<file path="config.mk">
export PLATFORM = ihp-sg13g2
export DESIGN_NAME = seq_detect_ctrl
export DESIGN_NICKNAME = d
export VERILOG_FILES = /design/src/rtl/seq_detect_pkg.sv /design/src/rtl/seq_shift_match.sv /design/src/rtl/seq_detect_ctrl.sv
export SDC_FILE = /design/constraint.sdc
export NUM_CORES = 1
export LEC_CHECK = 0
export BUFFER_PORTS_ARGS = -buffer_cell sg13g2_buf_2
export CORE_AREA = 25 25 98 101
export DETAILED_ROUTE_END_ITERATION = 7
export DIE_AREA = 0 0 123 126
export GPL_TIMING_DRIVEN = 0
export PLACE_DENSITY_LB_ADDON = 0.1
export SYNTH_ARGS = -nofsm -noshare
export SYNTH_HDL_FRONTEND = slang
export SYNTH_SLANG_ARGS = --single-unit
</file>
<file path="constraint.sdc">
create_clock -name i_clock -period 3.8 [get_ports i_clock]
set_input_delay 0.76 -clock i_clock [delete_from_list [all_inputs] [get_ports i_clock]]
set_output_delay 0.76 -clock i_clock [all_outputs]
set_load 0.03 [all_outputs]
</file>
<file path="src/rtl/seq_detect_pkg.sv">
// Shared state encodings and default widths for the serial pattern detector controller.
package seq_detect_pkg;

  localparam int unsigned PAT_W_DEF = 4;
  localparam int unsigned CNT_W_DEF = 8;

  localparam logic [1:0] StIdle  = 2'd0;
  localparam logic [1:0] StArmed = 2'd1;
  localparam logic [1:0] StDone  = 2'd2;

endpackage

</file>
<file path="src/rtl/seq_shift_match.sv">
// Bit history, fill tracking and pattern comparator; hit is combinational on the current bit.
module seq_shift_match
  import seq_detect_pkg::*;
#(
  parameter int unsigned PAT_W = PAT_W_DEF
) (
  input  logic             clk,
  input  logic             rst,
  input  logic             bit_in,
  input  logic             bit_valid,
  input  logic             clear,
  input  logic             overlap,
  input  logic [PAT_W-1:0] pattern,
  output logic             hit
);

  localparam int unsigned FillW = $clog2(PAT_W + 1);

  logic [PAT_W-1:0] hist_q;
  logic [PAT_W-1:0] hist_next;
  logic [FillW-1:0] fill_q;
  logic             full;

  assign hist_next = {hist_q[PAT_W-2:0], bit_in};
  // Full once the current bit completes a window of PAT_W samples.
  assign full      = (fill_q >= FillW'(PAT_W - 1));
  assign hit       = bit_valid && full && (hist_next == pattern);

  always_ff @(posedge clk or posedge rst) begin
    if (rst) begin
      hist_q <= '0;
      fill_q <= '0;
    end else if (clear) begin
      hist_q <= '0;
      fill_q <= '0;
    end else if (bit_valid) begin
      hist_q <= hist_next;
      if (hit && !overlap) begin
        fill_q <= '0;
      end else if (fill_q != FillW'(PAT_W)) begin
        fill_q <= fill_q + 1'b1;
      end
    end
  end

endmodule

</file>
<file path="src/rtl/seq_detect_ctrl.sv">
// Configurable serial pattern detector controller: FSM, match counter and LED indication.
// Optional LED stretch is built when SEQ_DETECT_CTRL_STRETCH_EN is defined.
module seq_detect_ctrl
  import seq_detect_pkg::*;
#(
  parameter int unsigned PAT_W       = PAT_W_DEF,
  parameter int unsigned CNT_W       = CNT_W_DEF,
  parameter int unsigned HOLD_CYCLES = 16
) (
  input  logic             i_clock,
  input  logic             i_reset,
  input  logic             i_cfg_valid,
  input  logic [PAT_W-1:0] i_cfg_pattern,
  input  logic             i_cfg_overlap,
  input  logic [CNT_W-1:0] i_cfg_max,
  output logic             o_cfg_ready,
  input  logic             i_arm,
  input  logic             i_disarm,
  input  logic             i_btn,
  input  logic             i_btn_valid,
  output logic             o_match,
  output logic [CNT_W-1:0] o_match_count,
  output logic             o_led,
  output logic [1:0]       o_state
);

  logic [1:0]       state_q, state_d;
  logic [PAT_W-1:0] pat_q;
  logic             ovl_q;
  logic [CNT_W-1:0] max_q;
  logic [CNT_W-1:0] count_q, count_d;
  logic             match_q, match_d;
  logic             idle_like, arm_go, cfg_load, shift_en, hit;

  assign idle_like = (state_q == StIdle) || (state_q == StDone);
  assign arm_go    = idle_like && i_arm && !i_disarm;
  assign cfg_load  = idle_like && i_cfg_valid && !i_disarm;
  assign shift_en  = (state_q == StArmed) && i_btn_valid && !i_disarm;

  seq_shift_match #(
    .PAT_W (PAT_W)
  ) u_shift_match (
    .clk       (i_clock),
    .rst       (i_reset),
    .bit_in    (i_btn),
    .bit_valid (shift_en),
    .clear     (i_disarm || arm_go),
    .overlap   (ovl_q),
    .pattern   (pat_q),
    .hit       (hit)
  );

  always_comb begin
    state_d = state_q;
    count_d = count_q;
    match_d = 1'b0;
    if (i_disarm) begin
      state_d = StIdle;
    end else begin
      unique case (state_q)
        StIdle, StDone: begin
          if (arm_go) begin
            state_d = StArmed;
            count_d = '0;
          end
        end
        StArmed: begin
          if (hit) begin
            match_d = 1'b1;
            count_d = count_q + 1'b1;
            if ((max_q != '0) && (count_d == max_q)) begin
              state_d = StDone;
            end
          end
        end
        default: state_d = StIdle;
      endcase
    end
  end

  always_ff @(posedge i_clock or posedge i_reset) begin
    if (i_reset) begin
      state_q <= StIdle;
      count_q <= '0;
      match_q <= 1'b0;
    end else begin
      state_q <= state_d;
      count_q <= count_d;
      match_q <= match_d;
    end
  end

  always_ff @(posedge i_clock or posedge i_reset) begin
    if (i_reset) begin
      pat_q <= '0;
      ovl_q <= 1'b0;
      max_q <= '0;
    end else if (cfg_load) begin
      pat_q <= i_cfg_pattern;
      ovl_q <= i_cfg_overlap;
      max_q <= i_cfg_max;
    end
  end

`ifdef SEQ_DETECT_CTRL_STRETCH_EN
  localparam int unsigned HoldW = $clog2(HOLD_CYCLES + 1);

  logic [HoldW-1:0] hold_q;

  // Every accepted match restarts the full stretch window.
  always_ff @(posedge i_clock or posedge i_reset) begin
    if (i_reset) begin
      hold_q <= '0;
    end else if (match_d) begin
      hold_q <= HoldW'(HOLD_CYCLES);
    end else if (i_disarm) begin
      hold_q <= '0;
    end else if (hold_q != '0) begin
      hold_q <= hold_q - 1'b1;
    end
  end

  assign o_led = (hold_q != '0);
`else
  assign o_led = match_q && (HOLD_CYCLES != 0);
`endif

  assign o_cfg_ready   = (state_q == StIdle) || (state_q == StDone);
  assign o_match       = match_q;
  assign o_match_count = count_q;
  assign o_state       = state_q;

endmodule

</file>
==> results of run 1 <==
worst max-delay path by stage:
stage                     start                           end  slack [ns]  cells after the start
finish                    i_btn  o_match_count[5]$_DFFE_PP0P_        1.95                      9
global route              i_btn  o_match_count[5]$_DFFE_PP0P_        1.87                      9
CTS                       i_btn  o_match_count[5]$_DFFE_PP0P_        1.95                      9
detailed placement        i_btn  o_match_count[5]$_DFFE_PP0P_        1.74                      9
global placement    i_btn_valid        o_state[1]$_DFFE_PP0P_        1.86                      7
floorplan                 i_btn  o_match_count[1]$_DFFE_PP0P_        2.06                      7
metal layers:
metal / global-route usage / routed length, um / vias to the layer above / share of wire
Metal5: 0 / 0 / - / 0
Metal1: - / - / 733 / -
Metal3: 0.0875 / 2750 / 24 / 0.48
Metal2: 0.140 / 2900 / 640 / 0.50
Metal4: 0 / 110 / 0 / 0.019
worst reg2reg max path: stages, from the launching register on:
cell	delay (ns)
dfrbpq_1	0.19
xor2_1	0.11
nor4_1	0.24
buf_2	0.15
buf_1	0.17
a21o_1	0.17
buf_8	0.09
nand3_1	0.08
a21o_1	0.14
layout by cell type, fill, tap and decap left out, types with 2 or more instances in the layout:
cell type / netlist / layout
buf_1: 5 / 15
nor2_1: 3 / 3
nor4_1: 3 / 3
xnor2_1: 6 / 6
inv_1: 12 / 14
nand3b_1: 4 / 4
mux2_1: 15 / 15
dfrbpq_1: 30 / 30
nand2b_1: 4 / 4
a21oi_1: 4 / 4
xor2_1: 8 / 8
and4_1: 3 / 3
buf_4: 1 / 10
nor3_1: 8 / 8
a221oi_1: 3 / 3
a21o_1: 7 / 7
buf_2: 1 / 33
nand3_1: 15 / 15
a22oi_1: 4 / 4
nand4_1: 5 / 5
and2_1: 2 / 2
nand2_1: 10 / 10
o21ai_1: 5 / 5
registers in the layout (all words and copies together), names as in the netlist:
signal and flops:
u_shift_match.hist_q 3, o_match_count 8, o_state 2, pat_q 4, u_shift_match.fill_q 3, ovl_q 1, o_led 1, max_q 8
power by group through the flow:
stage / Sequential [mW] / Combinational, mW / Clock (mW)
after floorplan: 0.475 / 0.0582 / 0
after global placement: 0.479 / 0.0750 / 0
after detailed placement: 0.481 / 0.0801 / 0
after CTS: 0.476 / 0.0802 / 0.165
after global routing: 0.479 / 0.0889 / 0.179
final: 0.476 / 0.0804 / 0.161
layout make-up:
| type | instances | area, sq um |
|---|---|---|
| repair buffers | 42 | 363 |
| clock inverters | 2 | 10.9 |
| plain buffers | 8 | 83.5 |
| inverters | 13 | 76.2 |
| multi-input cells | 118 | 1400 |
| clock buffers | 9 | 131 |
| flip-flops and latches | 30 | 1470 |
| fillers | 267 | 1670 |
kinds of logic (layout without fill, tap and decap cells):
group | after synthesis | in the layout | share of synthesized area
flops | 30 | 30 | 0.485
mux | 16 | 16 | 0.0965
buf+inv | 21 | 74 | 0.0527
xor+xnor | 14 | 14 | 0.0671
simple gates | 64 | 64 | 0.209
compound gates | 24 | 24 | 0.0898
cells in the mapped netlist:
cell | instances | share of area
buf_2 | 1 | 0.0030
and3_1 | 1 | 0.0042
a22oi_1 | 4 | 0.014
nand2_2 | 1 | 0.0036
and2_1 | 2 | 0.0060
buf_1 | 5 | 0.012
nand4_1 | 5 | 0.018
nor4_1 | 3 | 0.011
buf_4 | 1 | 0.0048
xor2_1 | 8 | 0.038
nand2b_1 | 4 | 0.012
nor2_1 | 3 | 0.0072
xnor2_1 | 6 | 0.029
a21oi_1 | 4 | 0.012
dfrbpq_1 | 30 | 0.49
nand3b_1 | 4 | 0.017
and4_1 | 3 | 0.014
a21oi_2 | 1 | 0.0048
a21o_1 | 7 | 0.029
o21ai_1 | 5 | 0.015
or4_1 | 1 | 0.0048
buf_8 | 1 | 0.0078
nand2b_2 | 1 | 0.0048
mux2_1 | 15 | 0.090
nor2b_1 | 1 | 0.0030
nor4_2 | 1 | 0.0072
inv_4 | 1 | 0.0036
or2_1 | 1 | 0.0030
a221oi_1 | 3 | 0.014
nor3_1 | 8 | 0.024
nand2_1 | 10 | 0.024
nand3_1 | 15 | 0.045
mux2_2 | 1 | 0.0066
inv_1 | 12 | 0.022
==> metrics.md, run 1 <==
| Metric | Value |
|---|---|
| Outcome | `complete, no violations` |
| Worst-path fanout max | `8` |
| Slew HR | `0.845` |
| Via density | `6.29` |
| Router iterations before antenna repair | `4` |
| Unique masters post-synth | `34` |
| Crit path cell chain | `buf_2 -> xor2_1 -> nor4_1 -> buf_2 -> buf_1 -> a21o_1 -> buf_8 -> nand3_1 -> a21o_1` |
| Die Wd | `123 um` |
| Sequential share of the synthesized area | `0.485` |
| Post-route ant nets | `0` |
| Final slew viol count | `0` |
| Post-route insts no fill | `222` |
| Root buffer cell | `buf_4` |
| Sw Pwr | `0.127 mW` |
| LEAKAGE | `123 nW` |
| Internal Pwr Total | `0.590 mW` |
| Worst skew pair latency | `0.22 ns` |
| Reg power frac | `0.663` |
| Post-CTS setup buffers | `0` |
| Max stage delay on crit path | `0.23 ns` |
| Yosys reg bits | `30` |
| Fin. Hold Viols | `0` |
| Worst Tran Pin Value | `0.389 ns` |
| Initial Util | `0.582` |
| Fin nets | `242` |
| Io pins | `33` |
| Setup ws final | `1.95 ns` |
| Placed cell area | `3390 sq um` |
| DP Cell Count | `211` |
| R2R Path Start | `u_shift_match.hist_q[2]$_DFFE_PP0P_` |
| Pins over their fanout limit | `0` |
| HPWL after detailed placement | `4600 um` |
| Total CTS buffers | `9` |
| Routed wire per std cell | `25.9 um` |
| Std-Cell Core Area | `5210 sq um` |
| Clk_skew | `0.00552 ns` |
| Setup_tns | `0 ns` |
| CTS resizes | `0` |
| Tot GR Track Use | `0.0552` |
| DRC | `0` |
| R2r setup slk | `2.35 ns` |
| Clk sinks | `30` |
| Crit end category | `flop` |
| Design area | `3530 sq um` |
| Final min period | `1.85 ns` |
| Worst-path clk slew | `0.04 ns` |
| Syn-to-layout area delta | `16.7%` |
| Combinational Power Share | `0.112` |
| Hold_ws | `0.322 ns` |
| Yosys Warn Count | `1` |
| Worst r2r dst | `o_match_count[5]$_DFFE_PP0P_` |
| Min-Delay Path Class | `reg2reg` |
| Final Cycle Share | `0.487` |
| Critical Path Source Type | `input pin` |
| End of the worst hold path | `o_state[1]$_DFFE_PP0P_` |
| CTS tree | `done` |
| # port buffers | `32` |
| Synthesized Nets | `189` |
| Largest net degree at the start of global routing | `9` |
| Via count | `1,397` |
| Final setup fails | `0` |
| Fmax | `540 MHz` |
| Largest delay share family, worst path | `buffers and inverters` |
| Synthesized area | `3030 sq um` |
| Final Power | `0.717 mW` |
| Hold-critical path depth | `2` |
| Mean area per synthesized cell | `17.9 sq um` |
| DIE AREA | `15,500 sq um` |
| # Taps | `0` |
| Syn Inst Count | `169` |
| Count of buffer and inverter cells on the critical path | `4` |
| Sw Share | `0.177` |
| R2r worst-path depth | `8` |
| GR Overflow Total | `0` |
| RSZ-0062 raised after global routing | `no` |
| Critical-path top delay cell | `nor4_1` |
| Fraction of layout cells with a size suffix above 1 | `0.225` |
| CTS max path bufs | `2` |
| First-iteration detailed-routing DRC count | `78` |
| Die Ht | `126 um` |
| Row Count | `19` |
| Antenna Diode Count | `0` |
| CTS Hold Bufs | `0` |
| H-tree depth | `3` |
| Post-Route WL | `5760 um` |
| Layout Utilization | `0.679` |
| Initial antenna violation count | `0` |
| Last weighted congestion value of the routability-driven placer | `0.511` |
| Max-cap violations | `0` |
| CP Data Arrival Time | `1.95 ns` |
| Worst vdd ir | `1.46 mV` |
| Vias in the first global route | `1,491` |
| HP Start | `o_state[1]$_DFFE_PP0P_` |
| Clock power share | `0.225` |
| Global-route wire length before repair | `9550 um` |
| Pre-CTS setup slack | `1.74 ns` |
| Critical Path RT | `3.90 ns` |
| PD cells | `203 nW/um^2` |
| Setup Crit Path Kind | `in2reg` |
Power figures use the tool's default switching activity.
==> run 2: changes to the inputs <==
- ABC_AREA: default -> 1
- clock period: 3.8 -> 1.9 ns (I/O delays scaled with it)
==> run 2 against run 1 <==
Compared with the run above:
- first-iteration DRC count is 5.1% lower
- largest cell class unchanged
- via count decreased by 7.5%
- die area unchanged
- register-to-register slack got worse by 1.8 ns
- synthesized cell count rose by 5.9%
- non-clock buffer count fell by 7
- sequential power rose by 110%
- critical path type is now reg2reg
- clock-buffer cell count did not move
- combinational power grew to 2.5 times the previous value
==> metrics.md, run 2 <==
| Metric | Value |
|---|---|
| Outcome | `complete, no violations` |
| Antenna Diode Count | `0` |
| Compound-Gate Fraction of Synth Area | `0.0798` |
| Most frequent cells in the layout | `36 x nand2_1, 32 x buf_2, 30 x dfrbpq_1, 23 x inv_1, 17 x nor2_1` |
| Fmax | `736 MHz` |
| First-iteration detailed-routing DRC count | `74` |
| CP Data Arrival Time | `1.46 ns` |
| Fin nets | `249` |
| Clk sinks | `30` |
| PD cells | `461 nW/um^2` |
| Std-Cell Core Area | `5210 sq um` |
| GR Overflow Total | `0` |
| H-tree depth | `3` |
| # Taps | `0` |
| Post-synth top area share | `0.517` |
| Root buffer cell | `buf_4` |
| Initial Util | `0.546` |
| HPWL after detailed placement | `4320 um` |
| Post-CTS setup buffers | `0` |
| Commonest register cell after synthesis | `dfrbpq_1` |
| DRC | `0` |
| Worst Tran Pin Value | `0.255 ns` |
| Largest family of logic cells by synthesized area | `simple AND/OR/NAND/NOR gates` |
| Die Ht | `126 um` |
| Unique masters post-synth | `22` |
| Setup Crit Path Kind | `reg2reg` |
| Critical-path top delay cell | `dfrbpq_1` |
| Most common cell after layout, fill and taps aside | `nand2_1` |
| Design area | `3320 sq um` |
| Critical Path RT | `2.00 ns` |
| Routed wire per std cell | `23.3 um` |
| Crit end category | `flop` |
| Fraction of layout cells with a size suffix above 1 | `0.218` |
| Tot GR Track Use | `0.0499` |
| Synthesized Nets | `199` |
| Synthesized area | `2840 sq um` |
| Setup_tns | `0 ns` |
| CTS max path bufs | `2` |
| Pins over their fanout limit | `0` |
| Proportion of synthesized area in mux cells | `0.0511` |
| Critical Path Source Type | `flop` |
| Worst-path clk slew | `0.04 ns` |
| Router iterations before antenna repair | `4` |
| Die Wd | `123 um` |
| # port buffers | `32` |
| Register Area | `1470 sq um` |
| Yosys Warn Count | `1` |
| Mean area per synthesized cell | `15.9 sq um` |
| Vias in the first global route | `1,292` |
| Worst vdd ir | `4.83 mV` |
| Final slew viol count | `0` |
| Via count | `1,292` |
| Placed cell area | `3180 sq um` |
| Total CTS buffers | `9` |
| Row Count | `19` |
| Commonest cells post-synth | `36 x nand2_1, 30 x dfrbpq_1, 21 x inv_1, 17 x nor2_1, 12 x nand3_1` |
| Worst skew pair latency | `0.21 ns` |
| Global-route wire length before repair | `8420 um` |
| CTS Hold Bufs | `0` |
| Synth area leaders | `dfrbpq_1 52%, nand2_1 9.2%, xnor2_1 5.6%, mux2_1 5.1%, nor2_1 4.3%` |
| Slew HR | `0.898` |
| Post-route ant nets | `0` |
| Final setup fails | `0` |
| Sequential share of the synthesized area | `0.517` |
| Max-cap violations | `0` |
| Last weighted congestion value of the routability-driven placer | `0.479` |
| Hold_ws | `0.305 ns` |
| Xor/xnor share of the synthesized area | `0.0664` |
| Simple-gate share of the synthesized area | `0.223` |
| Post-Route WL | `5340 um` |
| LEAKAGE | `132 nW` |
| Crit path cell chain | `nand3_1 -> nor3_2 -> nand3_1 -> nand2_1 -> nand3_1 -> nand2_1 -> nand3_1 -> nand2_1 -> nand2_1` |
| CTS tree | `done` |
| Io pins | `33` |
| Max stage delay on crit path | `0.25 ns` |
| Fin. Hold Viols | `0` |
| RSZ-0062 raised after global routing | `no` |
| Largest area contributor in the synthesized netlist | `dfrbpq_1` |
| Via density | `5.64` |
| CTS resizes | `0` |
| Yosys reg bits | `30` |
| Area of the multi-input gates | `1200 sq um` |
| Top-count cell post-synth | `nand2_1` |
| Syn Inst Count | `179` |
| DIE AREA | `15,500 sq um` |
| Largest net degree at the start of global routing | `9` |
| Fillers | `285` |
| Worst-path fanout max | `7` |
| Min-Delay Path Class | `reg2reg` |
| Initial antenna violation count | `0` |
| Syn-to-layout area delta | `17.0%` |
| Final min period | `1.36 ns` |
| Layout Utilization | `0.639` |
| Clk_skew | `0.00549 ns` |
| Final Cycle Share | `0.715` |
-- run 2: worst paths after layout --
check | start | end | slack (ns) | cells after the start
hold reg to reg | ovl_q$_DFFE_PP0P_ | ovl_q$_DFFE_PP0P_ | 0.31 | 2
max in group asynchronous | i_reset | u_shift_match.hist_q[0]$_DFFE_PP0P_ | 0.81 | 5
min in group asynchronous | i_reset | pat_q[3]$_DFFE_PP0P_ | 0.51 | 3
setup / recovery | o_match_count[0]$_DFFE_PP0P_ | o_state[0]$_DFFE_PP0P_ | 0.54 | 9
setup reg to reg | o_match_count[0]$_DFFE_PP0P_ | o_state[0]$_DFFE_PP0P_ | 0.54 | 9
hold / removal | ovl_q$_DFFE_PP0P_ | ovl_q$_DFFE_PP0P_ | 0.31 | 2
-- run 2: per-layer routing --
metal	GRT usage	vias to the layer above	wire, um
Metal1	-	697	-
Metal2	0.144	557	3130
Metal3	0.0656	38	1990
Metal4	0	0	222
Metal5	0	-	0
-- run 2: per-stage QoR --
step | std cells | total power, mW | setup WS (ns)
2_1_floorplan | 179 | 1.15 | 0.637
3_3_place_gp | 211 | 1.20 | 0.397
3_5_place_dp | 218 | 1.22 | 0.403
4_1_cts | 229 | 1.55 | 0.544
5_1_grt | 229 | 1.60 | 0.392
6_report | 229 | 1.53 | 0.541
-- run 2: critical path, delay by kind of cell, from the launching register on --
family,cells,cell delay [ns]
DFF,1,0.25
and+or+nand+nor,9,1.00
-- run 2: layout make-up --
class,count,area share
buffer,4,0.0109
clock buffer,9,0.0393
clock inverter,2,0.00328
inverter,24,0.0420
multi-input combinational,121,0.360
sequential,30,0.442
timing repair buffer,39,0.103
-- run 2: report_power, final --
group	switching, mW	internal (mW)
Sequential	0.0433	0.962
Combinational	0.112	0.0915
Clock	0.149	0.176
Total	0.304	1.23
-- run 2: cells by family after synthesis --
family,after synthesis
AO/OA/AOI/OAI,23
XOR/XNOR,13
buffers and inverters,28
flip-flops,30
multiplexers,8
AND/OR/NAND/NOR,77
